--- config.mk ---
export PLATFORM = asap7
export DESIGN_NAME = mem_dump_reader_flat
export DESIGN_NICKNAME = d
export VERILOG_FILES = /design/src/rtl/mem_dump_reader_if.sv /design/src/rtl/mem_dump_reader.sv /design/src/flat_wrapper.sv
export SDC_FILE = /design/constraint.sdc
export NUM_CORES = 1
export LEC_CHECK = 0
export ABC_CLOCK_PERIOD_IN_PS = 605
export BUFFER_PORTS_ARGS = -buffer_cell BUFx2_ASAP7_75t_R
export CAP_MARGIN = 25
export CELL_PAD_IN_SITES_DETAIL_PLACEMENT = 1
export CELL_PAD_IN_SITES_GLOBAL_PLACEMENT = 1
export CORE_MARGIN = 0.75
export CORE_UTILIZATION = 47
export CORNER = WC
export DETAILED_ROUTE_END_ITERATION = 16
export GPL_ROUTABILITY_DRIVEN = 0
export GPL_TIMING_DRIVEN = 0
export PLACE_DENSITY = 0.86
export SLEW_MARGIN = 0
export SYNTH_ARGS = -nofsm -noshare
export SYNTH_HDL_FRONTEND = slang
export SYNTH_SLANG_ARGS = --single-unit
--- constraint.sdc ---
# times in ps, capacitances in fF
create_clock -name clk -period 605 [get_ports clk]
set_input_delay 60.5 -clock clk [delete_from_list [all_inputs] [get_ports clk]]
set_output_delay 60.5 -clock clk [all_outputs]
set_load 1 [all_outputs]
--- src/rtl/mem_dump_reader_if.sv ---
// Output word stream of the data-memory dump reader.
// Valid/ready handshake with a last-word marker.
interface mem_dump_reader_if #(
  parameter int DATA_WIDTH = 16
);
  logic                  out_valid;
  logic [DATA_WIDTH-1:0] out_data;
  logic                  out_last;
  logic                  out_ready;

  modport master (
    output out_valid,
    output out_data,
    output out_last,
    input  out_ready
  );

  modport slave (
    input  out_valid,
    input  out_data,
    input  out_last,
    output out_ready
  );
endinterface

--- src/rtl/mem_dump_reader.sv ---
// Streams a window of data memory out on a valid/ready port.
// Define DUMP_CHECKSUM_EN to add the o_checksum running-sum port.
module mem_dump_reader #(
  parameter int DATA_WIDTH = 16,
  parameter int DEPTH      = 32,
  parameter int ADDR_WIDTH = 5
) (
  input  logic                  clk,
  input  logic                  rst,
  input  logic                  i_start,
  input  logic [ADDR_WIDTH-1:0] i_base_addr,
  input  logic [ADDR_WIDTH:0]   i_count,
  output logic                  o_busy,
  output logic                  o_done,
  output logic                  o_mem_rd_en,
  output logic [ADDR_WIDTH-1:0] o_mem_addr,
  input  logic [DATA_WIDTH-1:0] i_mem_rd_data,
`ifdef DUMP_CHECKSUM_EN
  output logic [DATA_WIDTH-1:0] o_checksum,
`endif
  mem_dump_reader_if.master     out_if
);

  localparam logic [ADDR_WIDTH:0] MAX_CNT = (ADDR_WIDTH+1)'(DEPTH);
  localparam logic [ADDR_WIDTH:0] ONE     = (ADDR_WIDTH+1)'(1);

  typedef enum logic [1:0] {
    S_IDLE, S_RUN, S_FLUSH, S_DONE
  } state_t;

  state_t                r_state;
  state_t                w_next;
  logic [ADDR_WIDTH-1:0] r_addr;
  logic [ADDR_WIDTH-1:0] r_mem_addr;
  logic [ADDR_WIDTH:0]   r_count;
  logic [ADDR_WIDTH:0]   r_issued;
  logic [ADDR_WIDTH:0]   r_acked;
  logic                  r_inflight;
  logic [DATA_WIDTH-1:0] r_fifo [2];
  logic                  r_wp;
  logic                  r_rp;
  logic [1:0]            r_occ;

  logic [ADDR_WIDTH:0]   w_count;
  logic                  w_accept;
  logic                  w_room;
  logic                  w_issue;
  logic                  w_head;
  logic                  w_valid;
  logic [DATA_WIDTH-1:0] w_data;
  logic                  w_last_word;
  logic                  w_hs;
  logic                  w_push;
  logic                  w_pop;

  assign w_count  = (i_count > MAX_CNT) ? MAX_CNT : i_count;
  assign w_accept = (r_state == S_IDLE) && i_start;

  // Room counts the read still in flight so the FIFO never overflows.
  assign w_room  = (r_occ == 2'd0) ||
                   ((r_occ == 2'd1) && !r_inflight);
  assign w_issue = (r_state == S_RUN) && w_room &&
                   (r_issued < r_count);

  // Empty FIFO: returning read data is presented directly.
  assign w_head  = (r_occ != 2'd0);
  assign w_valid = w_head || r_inflight;
  assign w_data  = w_head     ? r_fifo[r_rp] :
                   r_inflight ? i_mem_rd_data : '0;

  assign w_last_word = (r_acked == r_count - ONE);
  assign w_hs   = w_valid && out_if.out_ready;
  assign w_push = r_inflight && !(!w_head && w_hs);
  assign w_pop  = w_hs && w_head;

  always_comb begin
    w_next = r_state;
    unique case (r_state)
      S_IDLE: begin
        if (i_start)
          w_next = (w_count == '0) ? S_DONE : S_RUN;
      end
      S_RUN: begin
        if (w_issue && (r_issued == r_count - ONE))
          w_next = S_FLUSH;
      end
      S_FLUSH: begin
        if (w_hs && w_last_word)
          w_next = S_DONE;
      end
      S_DONE:  w_next = S_IDLE;
      default: w_next = S_IDLE;
    endcase
  end

  always_ff @(posedge clk or negedge rst) begin
    if (!rst) begin
      r_state    <= S_IDLE;
      r_addr     <= '0;
      r_mem_addr <= '0;
      r_count    <= '0;
      r_issued   <= '0;
      r_acked    <= '0;
      r_inflight <= 1'b0;
      r_fifo[0]  <= '0;
      r_fifo[1]  <= '0;
      r_wp       <= 1'b0;
      r_rp       <= 1'b0;
      r_occ      <= 2'd0;
    end else begin
      r_state    <= w_next;
      r_inflight <= w_issue;
      if (w_accept) begin
        r_addr   <= i_base_addr;
        r_count  <= w_count;
        r_issued <= '0;
        r_acked  <= '0;
      end else begin
        if (w_issue) begin
          r_addr     <= r_addr + 1'b1;
          r_mem_addr <= r_addr;
          r_issued   <= r_issued + ONE;
        end
        if (w_hs)
          r_acked <= r_acked + ONE;
      end
      if (w_push) begin
        r_fifo[r_wp] <= i_mem_rd_data;
        r_wp         <= ~r_wp;
      end
      if (w_pop)
        r_rp <= ~r_rp;
      r_occ <= r_occ + {1'b0, w_push} - {1'b0, w_pop};
    end
  end

`ifdef DUMP_CHECKSUM_EN
  logic [DATA_WIDTH-1:0] r_sum;

  always_ff @(posedge clk or negedge rst) begin
    if (!rst)
      r_sum <= '0;
    else if (w_accept)
      r_sum <= '0;
    else if (w_hs)
      r_sum <= r_sum + w_data;
  end

  assign o_checksum = r_sum;
`endif

  assign o_busy      = (r_state == S_RUN) ||
                       (r_state == S_FLUSH) || w_accept;
  assign o_done      = (r_state == S_DONE);
  assign o_mem_rd_en = w_issue;
  assign o_mem_addr  = w_issue ? r_addr : r_mem_addr;

  assign out_if.out_valid = w_valid;
  assign out_if.out_data  = w_data;
  assign out_if.out_last  = w_valid && w_last_word;

endmodule

--- src/flat_wrapper.sv ---
// flat-port wrapper written by rule: the top's interface ports become plain ports
module mem_dump_reader_flat 
#(
  parameter int DATA_WIDTH = 16,
  parameter int DEPTH      = 32,
  parameter int ADDR_WIDTH = 5
)
  (clk, rst, i_start, i_base_addr, i_count, o_busy, o_done, o_mem_rd_en, o_mem_addr, i_mem_rd_data, out_if_out_valid, out_if_out_data, out_if_out_last, out_if_out_ready);
  mem_dump_reader_if #(.DATA_WIDTH(DATA_WIDTH)) out_if_i ();
  input  logic clk;
  input  logic rst;
  input  logic i_start;
  input  logic [ADDR_WIDTH-1:0] i_base_addr;
  input  logic [ADDR_WIDTH:0] i_count;
  output logic o_busy;
  output logic o_done;
  output logic o_mem_rd_en;
  output logic [ADDR_WIDTH-1:0] o_mem_addr;
  input  logic [DATA_WIDTH-1:0] i_mem_rd_data;
  output wire logic [$bits(out_if_i.out_valid)-1:0] out_if_out_valid;
  output wire logic [$bits(out_if_i.out_data)-1:0] out_if_out_data;
  output wire logic [$bits(out_if_i.out_last)-1:0] out_if_out_last;
  input wire logic [$bits(out_if_i.out_ready)-1:0] out_if_out_ready;
  assign out_if_out_valid = out_if_i.out_valid;
  assign out_if_out_data = out_if_i.out_data;
  assign out_if_out_last = out_if_i.out_last;
  assign out_if_i.out_ready = out_if_out_ready;
  mem_dump_reader #(.DATA_WIDTH(DATA_WIDTH), .DEPTH(DEPTH), .ADDR_WIDTH(ADDR_WIDTH)) u_core (.clk(clk), .rst(rst), .i_start(i_start), .i_base_addr(i_base_addr), .i_count(i_count), .o_busy(o_busy), .o_done(o_done), .o_mem_rd_en(o_mem_rd_en), .o_mem_addr(o_mem_addr), .i_mem_rd_data(i_mem_rd_data), .out_if(out_if_i));
endmodule
Yosys cells after proc, flatten, opt, wreduce, memory -nomap -nowiden
Index checks and enable logic that the tools add are counted.
W data, S select, Z words.
{ "totals": {"inputBits": 31, "output_inout_bits": 26, "ff_bits": 67, "word_cells": 83} }
{ "classes": {"n_mux": 21, "magnitude_cmp": 5, "addsub": 6, "n_bitwise": 4, "n_eq_ne": 9, "n_reduce_logical": 26} }
{ "ops": {"columns": ["operator", "n"], "rows": [
  ["$mux W16", 6],
  ["$bwmux W32", 1],
  ["$mux W6", 5],
  ["$demux W16 S1", 1],
  ["$mux W5", 3],
  ["$add A6 B1 Y6 const B", 2],
  ["$eq A6 B6 Y1", 2],
  ["$logic_and A1 B1 Y1", 12],
  ["$mux W2", 4],
  ["$pmux W2 S4", 1],
  ["$gt A6 B6 Y1 const B", 1],
  ["$logic_not A6 Y1", 1],
  ["$lt A6 B6 Y1", 1],
  ["$reduce_bool A2 Y1", 3],
  ["$sub A6 B1 Y6 const B", 1],
  ["$add A5 B1 Y5 const B", 1],
  ["$eq A2 B1 Y1 const B", 2],
  ["$eq A2 B2 Y1 const B", 2],
  ["$ge A2 B2 Y1 const B", 2],
  ["$logic_not A2 Y1", 2],
  ["$logic_or A1 B1 Y1", 4],
  ["$ne A2 B2 Y1 const B", 2],
  ["$not A1 Y2", 2],
  ["$logic_not A1 Y1", 3],
  ["6 further kinds", 7]
]} }

Depth between registers and ports, before layout
Gate-level depths: netlist of run 1.
{ "depth": {"word_depth": 8, "mapped_depth": 10, "ltp_nobuf": 6} }

Worst setup path after synthesis of run 1
OpenSTA, ideal clock, no wires.
{ "synth_path": {"path_kind": "register -> output", "from": "register u_core.r_count[3]", "to": "output port o_mem_addr[0]", "arrival_time_ps": 438.9, "path_stages_with_launch": 9, "required_ps": 544.5, "setup_slack_ps": 105.6, "path_buffers": 3, "path_cell_list": "DFFASRHQNx1 INVx3 AO222x2 OR2x2 AO32x1 BUFx6f BUFx6f BUFx4f OA21x2"} }
{ "synth_between": {"elab_chain_cells": 3} }
{ "synth_lines": {"columns": ["element", "line", "source"], "rows": [
  ["start: declaration", "mem_dump_reader.sv:35", "logic [ADDR_WIDTH:0] r_count;"],
  ["start signal: assignment", "mem_dump_reader.sv:115", "r_count <= w_count;"],
  ["$lt A6 B6 Y1", "mem_dump_reader.sv:63", "(r_issued < r_count);"],
  ["$logic_and A1 B1 Y1", "mem_dump_reader.sv:62", "assign w_issue = (r_state == S_RUN) && w_room &&"],
  ["via o_mem_rd_en", "flat_wrapper.sv:17", "output logic o_mem_rd_en;"],
  ["$mux W5", "mem_dump_reader.sv:156", "assign o_mem_addr = w_issue ? r_addr : r_mem_addr;"],
  ["end: declaration", "flat_wrapper.sv:18", "output logic [ADDR_WIDTH-1:0] o_mem_addr;"]
]} }
The timed path passes the listed nets, and every way through them passes these cells.

Worst setup path in the final report of run 1
{ "layout_path": {"from": "register u_core.r_count[3]", "to": "output port o_mem_addr[0]"} }
{ "layout_between": {"elab_chain_cells": 3} }
{ "layout_lines": {"columns": ["element", "line"], "rows": [
  ["$lt A6 B6 Y1", "mem_dump_reader.sv:63"],
  ["$logic_and A1 B1 Y1", "mem_dump_reader.sv:62"],
  ["$mux W5", "mem_dump_reader.sv:156"]
]} }
No other way between the ends.

==> flow_metrics.py, run 1 <==
metrics = {
    "detailed_routing": {
        "drt-m2-wl_um": 490,
        "via_per_inst": 6.573,
        "ant_nets": 0,
        "wl_per_cell_um": 1.955,
        "wl_m4_um": 100,
        "drt-total-wl_mm": 1.345,
        "drcViolationCount": 0,
        "m3WireLength_um": 724,
        "drt_iter0_drc": 105,
        "dr_total_vias": 4522,
        "drt-pass1-iter-count": 2,
    },
    "floorplan": {
        "die_area_um2": 162.0,
        "core-area_um2": 123.7,
        "rows": 41,
        "initial_core_util": 0.4789,
        "die_x_um": 12.73,
        "ios": 57,
        "die_h_um": 12.73,
    },
    "clock_network": {
        "cts.sinks": 67,
        "clk_pin_slew_worst_paths_ps": 32,
        "clockBufferDepth": 2,
        "cts_tree": "done",
        "cts_made_buffers": 9,
        "h-tree-depth": 3,
        "cts_root_buf": "BUFx4",
        "clk_latency_ps": 91,
    },
    "sta": {
        "post-route-period-util": 0.9677,
        "rsz0062_at_grt": "no",
        "slew_violations": 0,
        "hold_viol": 0,
        "finalSetupViolCount": 0,
        "relSlewSlack": 0.5706,
        "fmax_mhz": 1708,
        "fin_worst_skew_ps": 5.873,
        "worst_slew_pin_slew_ps": 137.4,
        "worst_hold_slack_ps": 15.15,
        "layout_min_cycle_time_ps": 585.4,
    },
    "worst_setup_path": {
        "cp_top_family": "compound AO/OA/AOI/OAI gates",
        "path_max_fanout": 7,
        "max_stage_delay_ps": 104,
        "crit_type": "flop to output pin",
        "critPathRequiredTime_ps": 545,
        "critPathCaptureType": "output pin",
        "crit_path_cell_trace": "INVx3, AO222x2, OR2x2, AO32x1, BUFx6f, BUFx12f, NAND2x1, OA21x2, BUFx2",
        "ff2ff_path_depth": 7,
        "start_kind": "flop",
        "crit_slowest_cell": "DFFASRHQNx1",
        "arrival_ps": 525,
        "r2r_end": "u_core.r_fifo[30]$_DFFE_PN0P_",
        "r2r_start": "u_core.r_occ[0]$_DFF_PN0_",
        "crit_buf_inv": 4,
        "reg2reg_slack_ps": 97,
    },
    "logic_synthesis": {
        "ys_types": 37,
        "synthCells": 439,
        "yosys_warnings": 1,
        "synth-seq-cells": 67,
        "yosys-top-cells-area": "DFFASRHQNx1, AO21x1, AND3x1",
        "yosysTopAreaCellShare": 0.4286,
        "syn_area_um2": 59.25,
        "synth.yosys.seq_area_share": 0.4286,
        "syn_area_per_cell_um2": 0.1350,
        "yosysTopAreaCell": "DFFASRHQNx1",
    },
    "run_status": {
        "status": "finished, final reports clean",
    },
    "finish": {
        "nNetsFinal": 633,
        "instances_no_fill": 688,
        "diodes": 0,
        "fillers": 944,
        "area_growth_pct": 23.60,
        "layout-drive-gt1-share": 0.3531,
    },
    "placement": {
        "dp_cells": 644,
        "post-dp-hpwl_um": 956.7,
        "io_buffers": 55,
    },
    "power_and_ir_drop": {
        "cellLeakagePower_nw": 888.7,
        "ir_worst_vdd_uv": 2193,
        "p_per_area_nw_per_um2": 3221,
        "p_total_uw": 235.9,
    },
    "global_route": {
        "grt_pass1_wl_mm": 2.131,
        "grt_usage": 0.1024,
        "grt_pass1_vias": 4390,
        "grt_max_degree": 28,
        "grt.overflow.total": 0,
    },
    "min_path": {
        "hold_class": "input port to flop",
        "min_from": "i_count[3]",
        "min_to": "u_core.r_count[3]$_DFFE_PN0P_",
        "hold_depth": 3,
    },
    "job": {
        "max_cap_viol_count": 0,
    },
}
-- cells by family after synthesis --
group,share of synthesized area
adder cells (fa/ha/maj),0.002215
buffers and inverters,0.08317
other,0.0007382
flip-flops,0.4286
AO/OA/AOI/OAI,0.2362
XOR/XNOR,0.04626
AND/OR/NAND/NOR,0.2028
-- per-stage QoR --
stage	utilization	worst slack [ps]	instance area, um2	setup TNS (ps)
floorplan	-	105.6	62.14	0
global placement	0.5539	46.79	68.54	0
detailed placement	0.5583	46.34	69.08	0
CTS	0.5812	-0.7968	71.92	-0.7968
global route	0.5918	0.3672	73.24	0
finish	0.5918	19.57	73.24	0
-- worst max-delay path by stage --
stage	from	end	slack, ps	cells past startpoint
4_1_cts	u_core.r_count[2]$_DFFE_PN0P_	out_if_out_last	-0.8	9
3_3_place_gp	u_core.r_count[1]$_DFFE_PN0P_	o_mem_addr[1]	47	9
6_report	u_core.r_count[3]$_DFFE_PN0P_	o_mem_addr[0]	20	9
2_1_floorplan	u_core.r_count[3]$_DFFE_PN0P_	o_mem_addr[0]	106	8
3_5_place_dp	u_core.r_count[1]$_DFFE_PN0P_	o_mem_addr[1]	46	9
5_1_grt	u_core.r_count[4]$_DFFE_PN0P_	o_mem_addr[0]	0.4	9
-- layout make-up --
type                    instances  area, um2  area share
well taps                      82      2.391     0.03265
multi-input cells             291      28.96      0.3954
tie cells                      67      2.931     0.04002
repair buffers                 88      6.926     0.09457
plain buffers                  31      2.872     0.03922
flip-flops and latches         67      25.40      0.3468
clock inverters                 1    0.07290   0.0009954
clock buffers                  14      1.545     0.02110
inverters                      47      2.143     0.02927
-- layout by cell type, fill, tap and decap left out, types with 3 or more instances in the layout --
cell	Yosys	final
NOR2x1	38	38
AOI21x1	5	5
XNOR2x2	10	10
INVx3	2	3
BUFx4	0	9
TIEHIx1	1	67
NAND2x1	20	19
AND3x1	39	38
OAI21x1	4	4
DFFASRHQNx1	67	67
AND2x2	13	13
OA211x2	8	8
OR4x1	3	3
OA21x2	29	29
BUFx6f	4	4
AND4x1	8	8
INVx1	44	43
AOI22x1	3	3
AO21x1	82	82
BUFx12f	0	4
OR2x2	3	3
OR3x1	6	6
XOR2x2	6	6
BUFx2	26	111
-- power breakdown --
part,total (mW),switching [mW],internal (mW)
Sequential,0.0847,0.00679,0.0778
Clock,0.0716,0.0356,0.0360
Combinational,0.0795,0.0406,0.0382
-- cell usage after synthesis --
| master | count |
|---|---|
| NOR3x1 | 2 |
| OR4x1 | 3 |
| NAND3x1 | 1 |
| BUFx2 | 26 |
| XNOR2x1 | 1 |
| MAJx2 | 1 |
| INVx1 | 44 |
| OA22x2 | 1 |
| AO21x1 | 82 |
| AO22x1 | 1 |
| BUFx6f | 4 |
| AOI22x1 | 3 |
| XNOR2x2 | 10 |
| OA21x2 | 29 |
| AO222x2 | 1 |
| AO221x1 | 1 |
| AND4x1 | 8 |
| AND3x1 | 39 |
| NAND2x1 | 20 |
| OAI21x1 | 4 |
| BUFx3 | 1 |
| OR3x1 | 6 |
| TIEHIx1 | 1 |
| AOI21x1 | 5 |
| OA211x2 | 8 |
| OR2x2 | 3 |
| DFFASRHQNx1 | 67 |
| NOR2x1 | 38 |
| INVx2 | 1 |
| AO32x1 | 2 |
| XOR2x2 | 6 |
| OAI22x1 | 1 |
| AND2x2 | 13 |
| BUFx4f | 2 |
| AO211x2 | 1 |
| AO31x2 | 1 |
| INVx3 | 2 |
-- timing repair --
| item | CTS | global route |
|---|---|---|
| setup buffers | 10 | 4 |
| setup endpoints to repair | 6 | 6 |
| hold buffers | 6 | 12 |
| pin swaps | 2 | 4 |
| gates resized for setup | 4 | 4 |
| endpoints found under the hold margin | 31 | 23 |
| gates cloned | 0 | 0 |
-- tightest hold or removal path: stages --
cell	delay (ps)
BUFx2	24
AND3x1	21
AO21x1	26
-- registers in the layout (all words and copies together) (netlist names) --
name               cells
u_core.r_addr          5
u_core.r_acked         6
u_core.r_mem_addr      5
u_core.r_wp            1
u_core.r_state         2
u_core.r_issued        6
u_core.r_count         6
u_core.r_fifo         32
u_core.r_rp            1
u_core.r_occ           2
u_core.r_inflight      1
-- per-layer routing --
metal  up-vias  global-route usage  part of all wire
M6           0                   0                 0
M5           0             0.02745             0.022
M3         244              0.2237              0.54
M4          34             0.02553             0.074
M2        2513              0.2221              0.36
M1        1731                   -                 -
M7           -                   0                 0
No activity file was read; power rests on OpenSTA's default activity.
==> run 2: changes to the inputs <==
--- a/config.mk
+++ b/config.mk
@@ -8,15 +8,13 @@
 export ABC_CLOCK_PERIOD_IN_PS = 605
 export BUFFER_PORTS_ARGS = -buffer_cell BUFx2_ASAP7_75t_R
 export CAP_MARGIN = 25
-export CELL_PAD_IN_SITES_DETAIL_PLACEMENT = 1
-export CELL_PAD_IN_SITES_GLOBAL_PLACEMENT = 1
 export CORE_MARGIN = 0.75
-export CORE_UTILIZATION = 47
+export CORE_UTILIZATION = 25
 export CORNER = WC
 export DETAILED_ROUTE_END_ITERATION = 16
 export GPL_ROUTABILITY_DRIVEN = 0
 export GPL_TIMING_DRIVEN = 0
-export PLACE_DENSITY = 0.86
+export PLACE_DENSITY = 0.47
 export SLEW_MARGIN = 0
 export SYNTH_ARGS = -nofsm -noshare
 export SYNTH_HDL_FRONTEND = slang
==> flow_metrics.py, run 2 (synthesis gave the netlist of run 1 again) <==
metrics = {
    "placement": {
        "dp_cells": 675,
        "dpl-instance-area_um2": 70.16,
        "post-place-ws_ps": 44.22,
        "post-dp-hpwl_um": 987.1,
        "io_buffers": 55,
    },
    "finish": {
        "instances_no_fill": 721,
        "nNetsFinal": 635,
        "area_growth_pct": 26.18,
        "largest_reg_flops": 32,
        "fin_util": 0.3224,
        "final_cell_mix": "BUFx2, AO21x1, DFFASRHQNx1, TIEHIx1, INVx1",
        "layout-drive-gt1-share": 0.3596,
        "top_register": "u_core.r_fifo",
        "diodes": 0,
        "fillers": 1116,
        "final_common_cell": "BUFx2",
        "design_area_um2": 74.77,
    },
    "floorplan": {
        "ios": 57,
        "rows": 56,
        "core-area_um2": 231.9,
        "initial_core_util": 0.2555,
        "die_x_um": 16.90,
        "die_area_um2": 285.4,
        "die_h_um": 16.90,
    },
    "power_and_ir_drop": {
        "cellLeakagePower_nw": 901.0,
        "p_per_area_nw_per_um2": 3206,
        "swShare": 0.3562,
        "pwr-share-seq": 0.352,
        "power_frac_comb": 0.337,
        "p_int_uw": 153.4,
        "pwr-share-clk": 0.311,
        "p_switching_uw": 85.38,
        "ir_worst_vdd_uv": 1000,
    },
    "sta": {
        "worst_hold_slack_ps": 13.93,
        "fmax_mhz": 1716,
        "relSlewSlack": 0.6186,
        "layout_setup_ws_ps": 22.40,
        "layout_min_cycle_time_ps": 582.6,
        "rsz0062_at_grt": "yes",
        "finalSetupViolCount": 0,
        "hold_viol": 0,
        "fin_worst_skew_ps": 6.656,
        "slew_violations": 0,
        "post-route-period-util": 0.9630,
        "worst_slew_pin_slew_ps": 122.1,
    },
    "clock_network": {
        "cts_root_buf": "BUFx4",
        "clk_latency_ps": 93,
        "cts_made_buffers": 9,
        "cts_tree": "done",
        "clockBufferDepth": 2,
        "h-tree-depth": 3,
        "cts.sinks": 67,
        "clk_pin_slew_worst_paths_ps": 33,
    },
    "min_path": {
        "hold_class": "input port to flop",
    },
    "job": {
        "max_cap_viol_count": 0,
    },
    "detailed_routing": {
        "m3WireLength_um": 668,
        "drt_iter0_drc": 46,
        "drcViolationCount": 0,
        "via_per_inst": 6.286,
        "drt-m2-wl_um": 579,
        "wl_m4_um": 100,
        "ant_nets": 0,
        "dr_total_vias": 4532,
        "drt-pass1-iter-count": 3,
        "wl_per_cell_um": 1.906,
        "drt-total-wl_mm": 1.374,
    },
    "worst_setup_path": {
        "path_max_fanout": 7,
        "crit_slowest_cell": "DFFASRHQNx1",
        "crit_type": "flop to output pin",
        "max_stage_delay_ps": 91,
        "critPathCaptureType": "output pin",
        "path_common_cell": "BUFx6f",
        "crit_path_cell_trace": "BUFx6f, INVx3, AO222x2, OR2x2, AO32x1, BUFx6f, BUFx12f, NAND2x2, OA21x2, BUFx3",
        "start_kind": "flop",
        "arrival_ps": 522,
        "critPathRequiredTime_ps": 545,
    },
    "global_route": {
        "grt_pass1_wl_mm": 2.184,
        "grt_usage": 0.06059,
        "grt_pass1_vias": 4349,
        "grt.overflow.total": 0,
        "grt_max_degree": 21,
    },
    "run_status": {
        "status": "finished, final reports clean",
    },
}
[run 2: power groups by stage]
stage	Clock, mW	Sequential [mW]	Combinational [mW]
final	0.0746	0.0843	0.0808
after detailed placement	0	0.0863	0.0786
after global placement	0	0.0863	0.0768
after global routing	0.0802	0.0847	0.0853
after CTS	0.0764	0.0844	0.0810
after floorplan	0	0.0855	0.0610
[run 2: critical path: cells and delay by family (launching register included)]
family                 cells  cell delay, ps
and+or+nand+nor            2              54
AOI/OAI and AO/OA          3             147
buffers and inverters      5             133
DFF                        1              91
[run 2: final timing paths]
| check | startpoint | end | slack, ps | cells past startpoint |
|---|---|---|---|---|
| setup reg to reg | u_core.r_occ[0]$_DFF_PN0_ | u_core.r_fifo[23]$_DFFE_PN0P_ | 93 | 7 |
| min in group asynchronous | rst | u_core.r_fifo[14]$_DFFE_PN0P_ | 30 | 4 |
| hold reg to reg | u_core.r_mem_addr[4]$_DFFE_PN0N_ | u_core.r_mem_addr[4]$_DFFE_PN0N_ | 106 | 2 |
| hold / removal | i_count[4] | u_core.r_count[4]$_DFFE_PN0P_ | 14 | 3 |
| setup / recovery | u_core.r_count[2]$_DFFE_PN0P_ | o_mem_addr[1] | 22 | 10 |
| max in group asynchronous | rst | u_core.r_count[2]$_DFFE_PN0P_ | 501 | 5 |
[run 2: repair_timing]
item | 4_1_cts | 5_1_grt
pin swaps | 3 | 4
endpoints found under the setup margin | 7 | 5
setup buffers | 10 | 3
gates resized for setup | 5 | 9
hold buffers | 16 | 3
hold endpoints to repair | 36 | 6
[run 2: stage by stage]
stage | TNS (ps) | power (mW)
floorplan | 0 | 0.1465
global placement | 0 | 0.1632
detailed placement | 0 | 0.1649
CTS | 0 | 0.2417
global route | -0.005107 | 0.2502
finish | 0 | 0.2397
[run 2: area by class of cell]
cell class,count,area [um2],area share
repair buffers,90,7.217,0.09653
multi-input cells,291,29.17,0.3902
flip-flops and latches,67,25.40,0.3397
plain buffers,31,2.872,0.03842
tie cells,67,2.931,0.03920
inverters,47,2.143,0.02867
clock inverters,3,0.2479,0.003315
well taps,112,3.266,0.04368
clock buffers,13,1.516,0.02028
[run 2: per-layer routing]
metal | GRT usage | share of wire | up-vias
M1 | - | - | 1736
M2 | 0.1394 | 0.42 | 2573
M3 | 0.1202 | 0.49 | 198
M4 | 0.02174 | 0.073 | 25
M5 | 0.01480 | 0.019 | 0
M6 | 0 | 0 | 0
M7 | 0 | 0 | -
==> run 3: changes to the inputs <==
--- a/config.mk
+++ b/config.mk
@@ -9,12 +9,12 @@
 export BUFFER_PORTS_ARGS = -buffer_cell BUFx2_ASAP7_75t_R
 export CAP_MARGIN = 25
 export CORE_MARGIN = 0.75
-export CORE_UTILIZATION = 25
+export CORE_UTILIZATION = 40
 export CORNER = WC
 export DETAILED_ROUTE_END_ITERATION = 16
 export GPL_ROUTABILITY_DRIVEN = 0
 export GPL_TIMING_DRIVEN = 0
-export PLACE_DENSITY = 0.47
+export PLACE_DENSITY = 0.64
 export SLEW_MARGIN = 0
 export SYNTH_ARGS = -nofsm -noshare
 export SYNTH_HDL_FRONTEND = slang
==> flow_metrics.py, run 3 (synthesis gave the netlist of run 1 again) <==
metrics = {
    "floorplan": {
        "initial_core_util": 0.4105,
        "ios": 57,
        "die_area_um2": 186.9,
        "die_x_um": 13.67,
        "rows": 44,
        "die_h_um": 13.67,
        "core-area_um2": 144.3,
    },
    "worst_setup_path": {
        "max_stage_delay_ps": 104,
        "arrival_ps": 526,
        "r2r_start": "u_core.r_count[1]$_DFFE_PN0P_",
        "critPathCaptureType": "output pin",
        "cp_top_family": "compound AO/OA/AOI/OAI gates",
        "crit_slowest_cell": "DFFASRHQNx1",
        "startpoint": "u_core.r_count[1]$_DFFE_PN0P_",
        "critPathRequiredTime_ps": 545,
        "path_max_fanout": 10,
        "crit_type": "flop to output pin",
        "ff2ff_path_depth": 11,
        "path_depth": 9,
        "crit_path_cell_trace": "INVx3, AO222x2, OR2x2, AO32x1, BUFx6f, BUFx12f, NAND2x2, OA21x2, BUFx2",
        "start_kind": "flop",
        "crit_buf_inv": 4,
    },
    "sta": {
        "post-route-period-util": 0.9698,
        "worst_slew_pin_slew_ps": 119.1,
        "relSlewSlack": 0.6279,
        "fin_worst_skew_ps": 5.598,
        "layout_min_cycle_time_ps": 586.7,
        "slew_violations": 0,
        "fin_setup_tns_ps": 0,
        "hold_viol": 0,
        "fmax_mhz": 1704,
        "finalSetupViolCount": 0,
        "rsz0062_at_grt": "no",
    },
    "global_route": {
        "grt_usage": 0.08571,
        "grt_pass1_wl_mm": 1.993,
        "grt_max_degree": 28,
        "grt_pass1_vias": 4208,
        "grt.overflow.total": 0,
    },
    "finish": {
        "final_common_cell": "BUFx2",
        "nNetsFinal": 636,
        "fillers": 781,
        "design_area_um2": 73.99,
        "regArea_um2": 25.40,
        "layout-drive-gt1-share": 0.3612,
        "area_growth_pct": 24.88,
        "largest_reg_flops": 32,
        "final_cell_mix": "BUFx2, AO21x1, DFFASRHQNx1, TIEHIx1, INVx1",
        "diodes": 0,
        "instances_no_fill": 697,
        "multi_input_area_um2": 29.19,
        "top_register": "u_core.r_fifo",
    },
    "power_and_ir_drop": {
        "ir_worst_vdd_uv": 1076,
        "p_per_area_nw_per_um2": 3287,
        "p_int_uw": 160.0,
        "p_switching_uw": 82.34,
        "swShare": 0.3385,
        "cellLeakagePower_nw": 896.6,
        "pwr-share-clk": 0.326,
        "power_frac_comb": 0.327,
        "pwr-share-seq": 0.347,
    },
    "clock_network": {
        "cts_root_buf": "BUFx4",
        "h-tree-depth": 3,
        "cts_made_buffers": 9,
        "clk_pin_slew_worst_paths_ps": 33,
        "clockBufferDepth": 2,
        "cts_tree": "done",
        "cts.sinks": 67,
        "clk_latency_ps": 91,
    },
    "job": {
        "max_cap_viol_count": 0,
    },
    "detailed_routing": {
        "drt-total-wl_mm": 1.253,
        "wl_per_cell_um": 1.798,
        "drt_iter0_drc": 105,
        "drt-pass1-iter-count": 4,
        "wl_m4_um": 129,
        "dr_total_vias": 4590,
        "m3WireLength_um": 613,
        "drt-m2-wl_um": 480,
        "ant_nets": 0,
        "drcViolationCount": 0,
        "via_per_inst": 6.585,
    },
    "min_path": {
        "hold_class": "input port to async pin",
    },
    "placement": {
        "dpl-instance-area_um2": 69.31,
        "post-dp-hpwl_um": 871.1,
        "io_buffers": 55,
        "dp_cells": 650,
    },
    "run_status": {
        "status": "finished, final reports clean",
    },
}
## run 3: cell type report
class / instances / area share
Multi-Input combinational cell: 291 / 0.3945
Sequential cell: 67 / 0.3433
Timing Repair Buffer: 91 / 0.09695
Tie cell: 67 / 0.03961
Buffer: 31 / 0.03724
Tap cell: 88 / 0.03468
Inverter: 47 / 0.02877
Clock buffer: 15 / 0.02502
## run 3: worst paths after layout
path	to	slack, ps
min in group clk	u_core.r_count[4]$_DFFE_PN0P_	16
worst min register to register	u_core.r_mem_addr[3]$_DFFE_PN0N_	107
worst max register to register	u_core.r_addr[1]$_DFFE_PN0P_	71
worst max-delay path	o_mem_addr[1]	18
max in group asynchronous	u_core.r_fifo[9]$_DFFE_PN0P_	526
worst min-delay path	u_core.r_fifo[20]$_DFFE_PN0P_	13
## run 3: stage by stage
stage | hold slack (ps) | power [mW] | setup WS [ps] | util
finish | 12.67 | 0.2433 | 18.29 | 0.5126
global placement | 101.8 | 0.1619 | 49.15 | 0.4761
floorplan | 32.25 | 0.1465 | 105.6 | -
detailed placement | 78.06 | 0.1636 | 49.35 | 0.4802
CTS | 0.1806 | 0.2439 | -0.03375 | 0.5041
global route | 5.167 | 0.2528 | 1.170 | 0.5126
## run 3: what timing repair did
action                                  in CTS  in global routing
pin swaps                                    3                  5
hold endpoints to repair                    26                 14
resized for setup                            4                  7
endpoints found under the setup margin       6                  6
setup buffers                               11                  5
hold buffers                                11                  7
## run 3: layer usage
layer | up-vias | track usage | part of all wire
M7 | - | 0 | 0
M5 | 0 | 0.02814 | 0.024
M4 | 28 | 0.02296 | 0.10
M3 | 288 | 0.1708 | 0.49
M6 | 0 | 0 | 0
M2 | 2537 | 0.1972 | 0.38
M1 | 1737 | - | -
## run 3: tightest hold or removal path, cell delays in order
cell     delay (ps)
BUFx2            19
BUFx3            30
BUFx12f          33
## run 3: power by group through the flow
| stage | combinational (mW) | sequential (mW) | clock [mW] |
|---|---|---|---|
| after floorplan | 0.0610 | 0.0855 | 0 |
| after global placement | 0.0756 | 0.0863 | 0 |
| after detailed placement | 0.0772 | 0.0864 | 0 |
| after CTS | 0.0791 | 0.0845 | 0.0803 |
| after global routing | 0.0839 | 0.0847 | 0.0842 |
| final | 0.0796 | 0.0844 | 0.0792 |
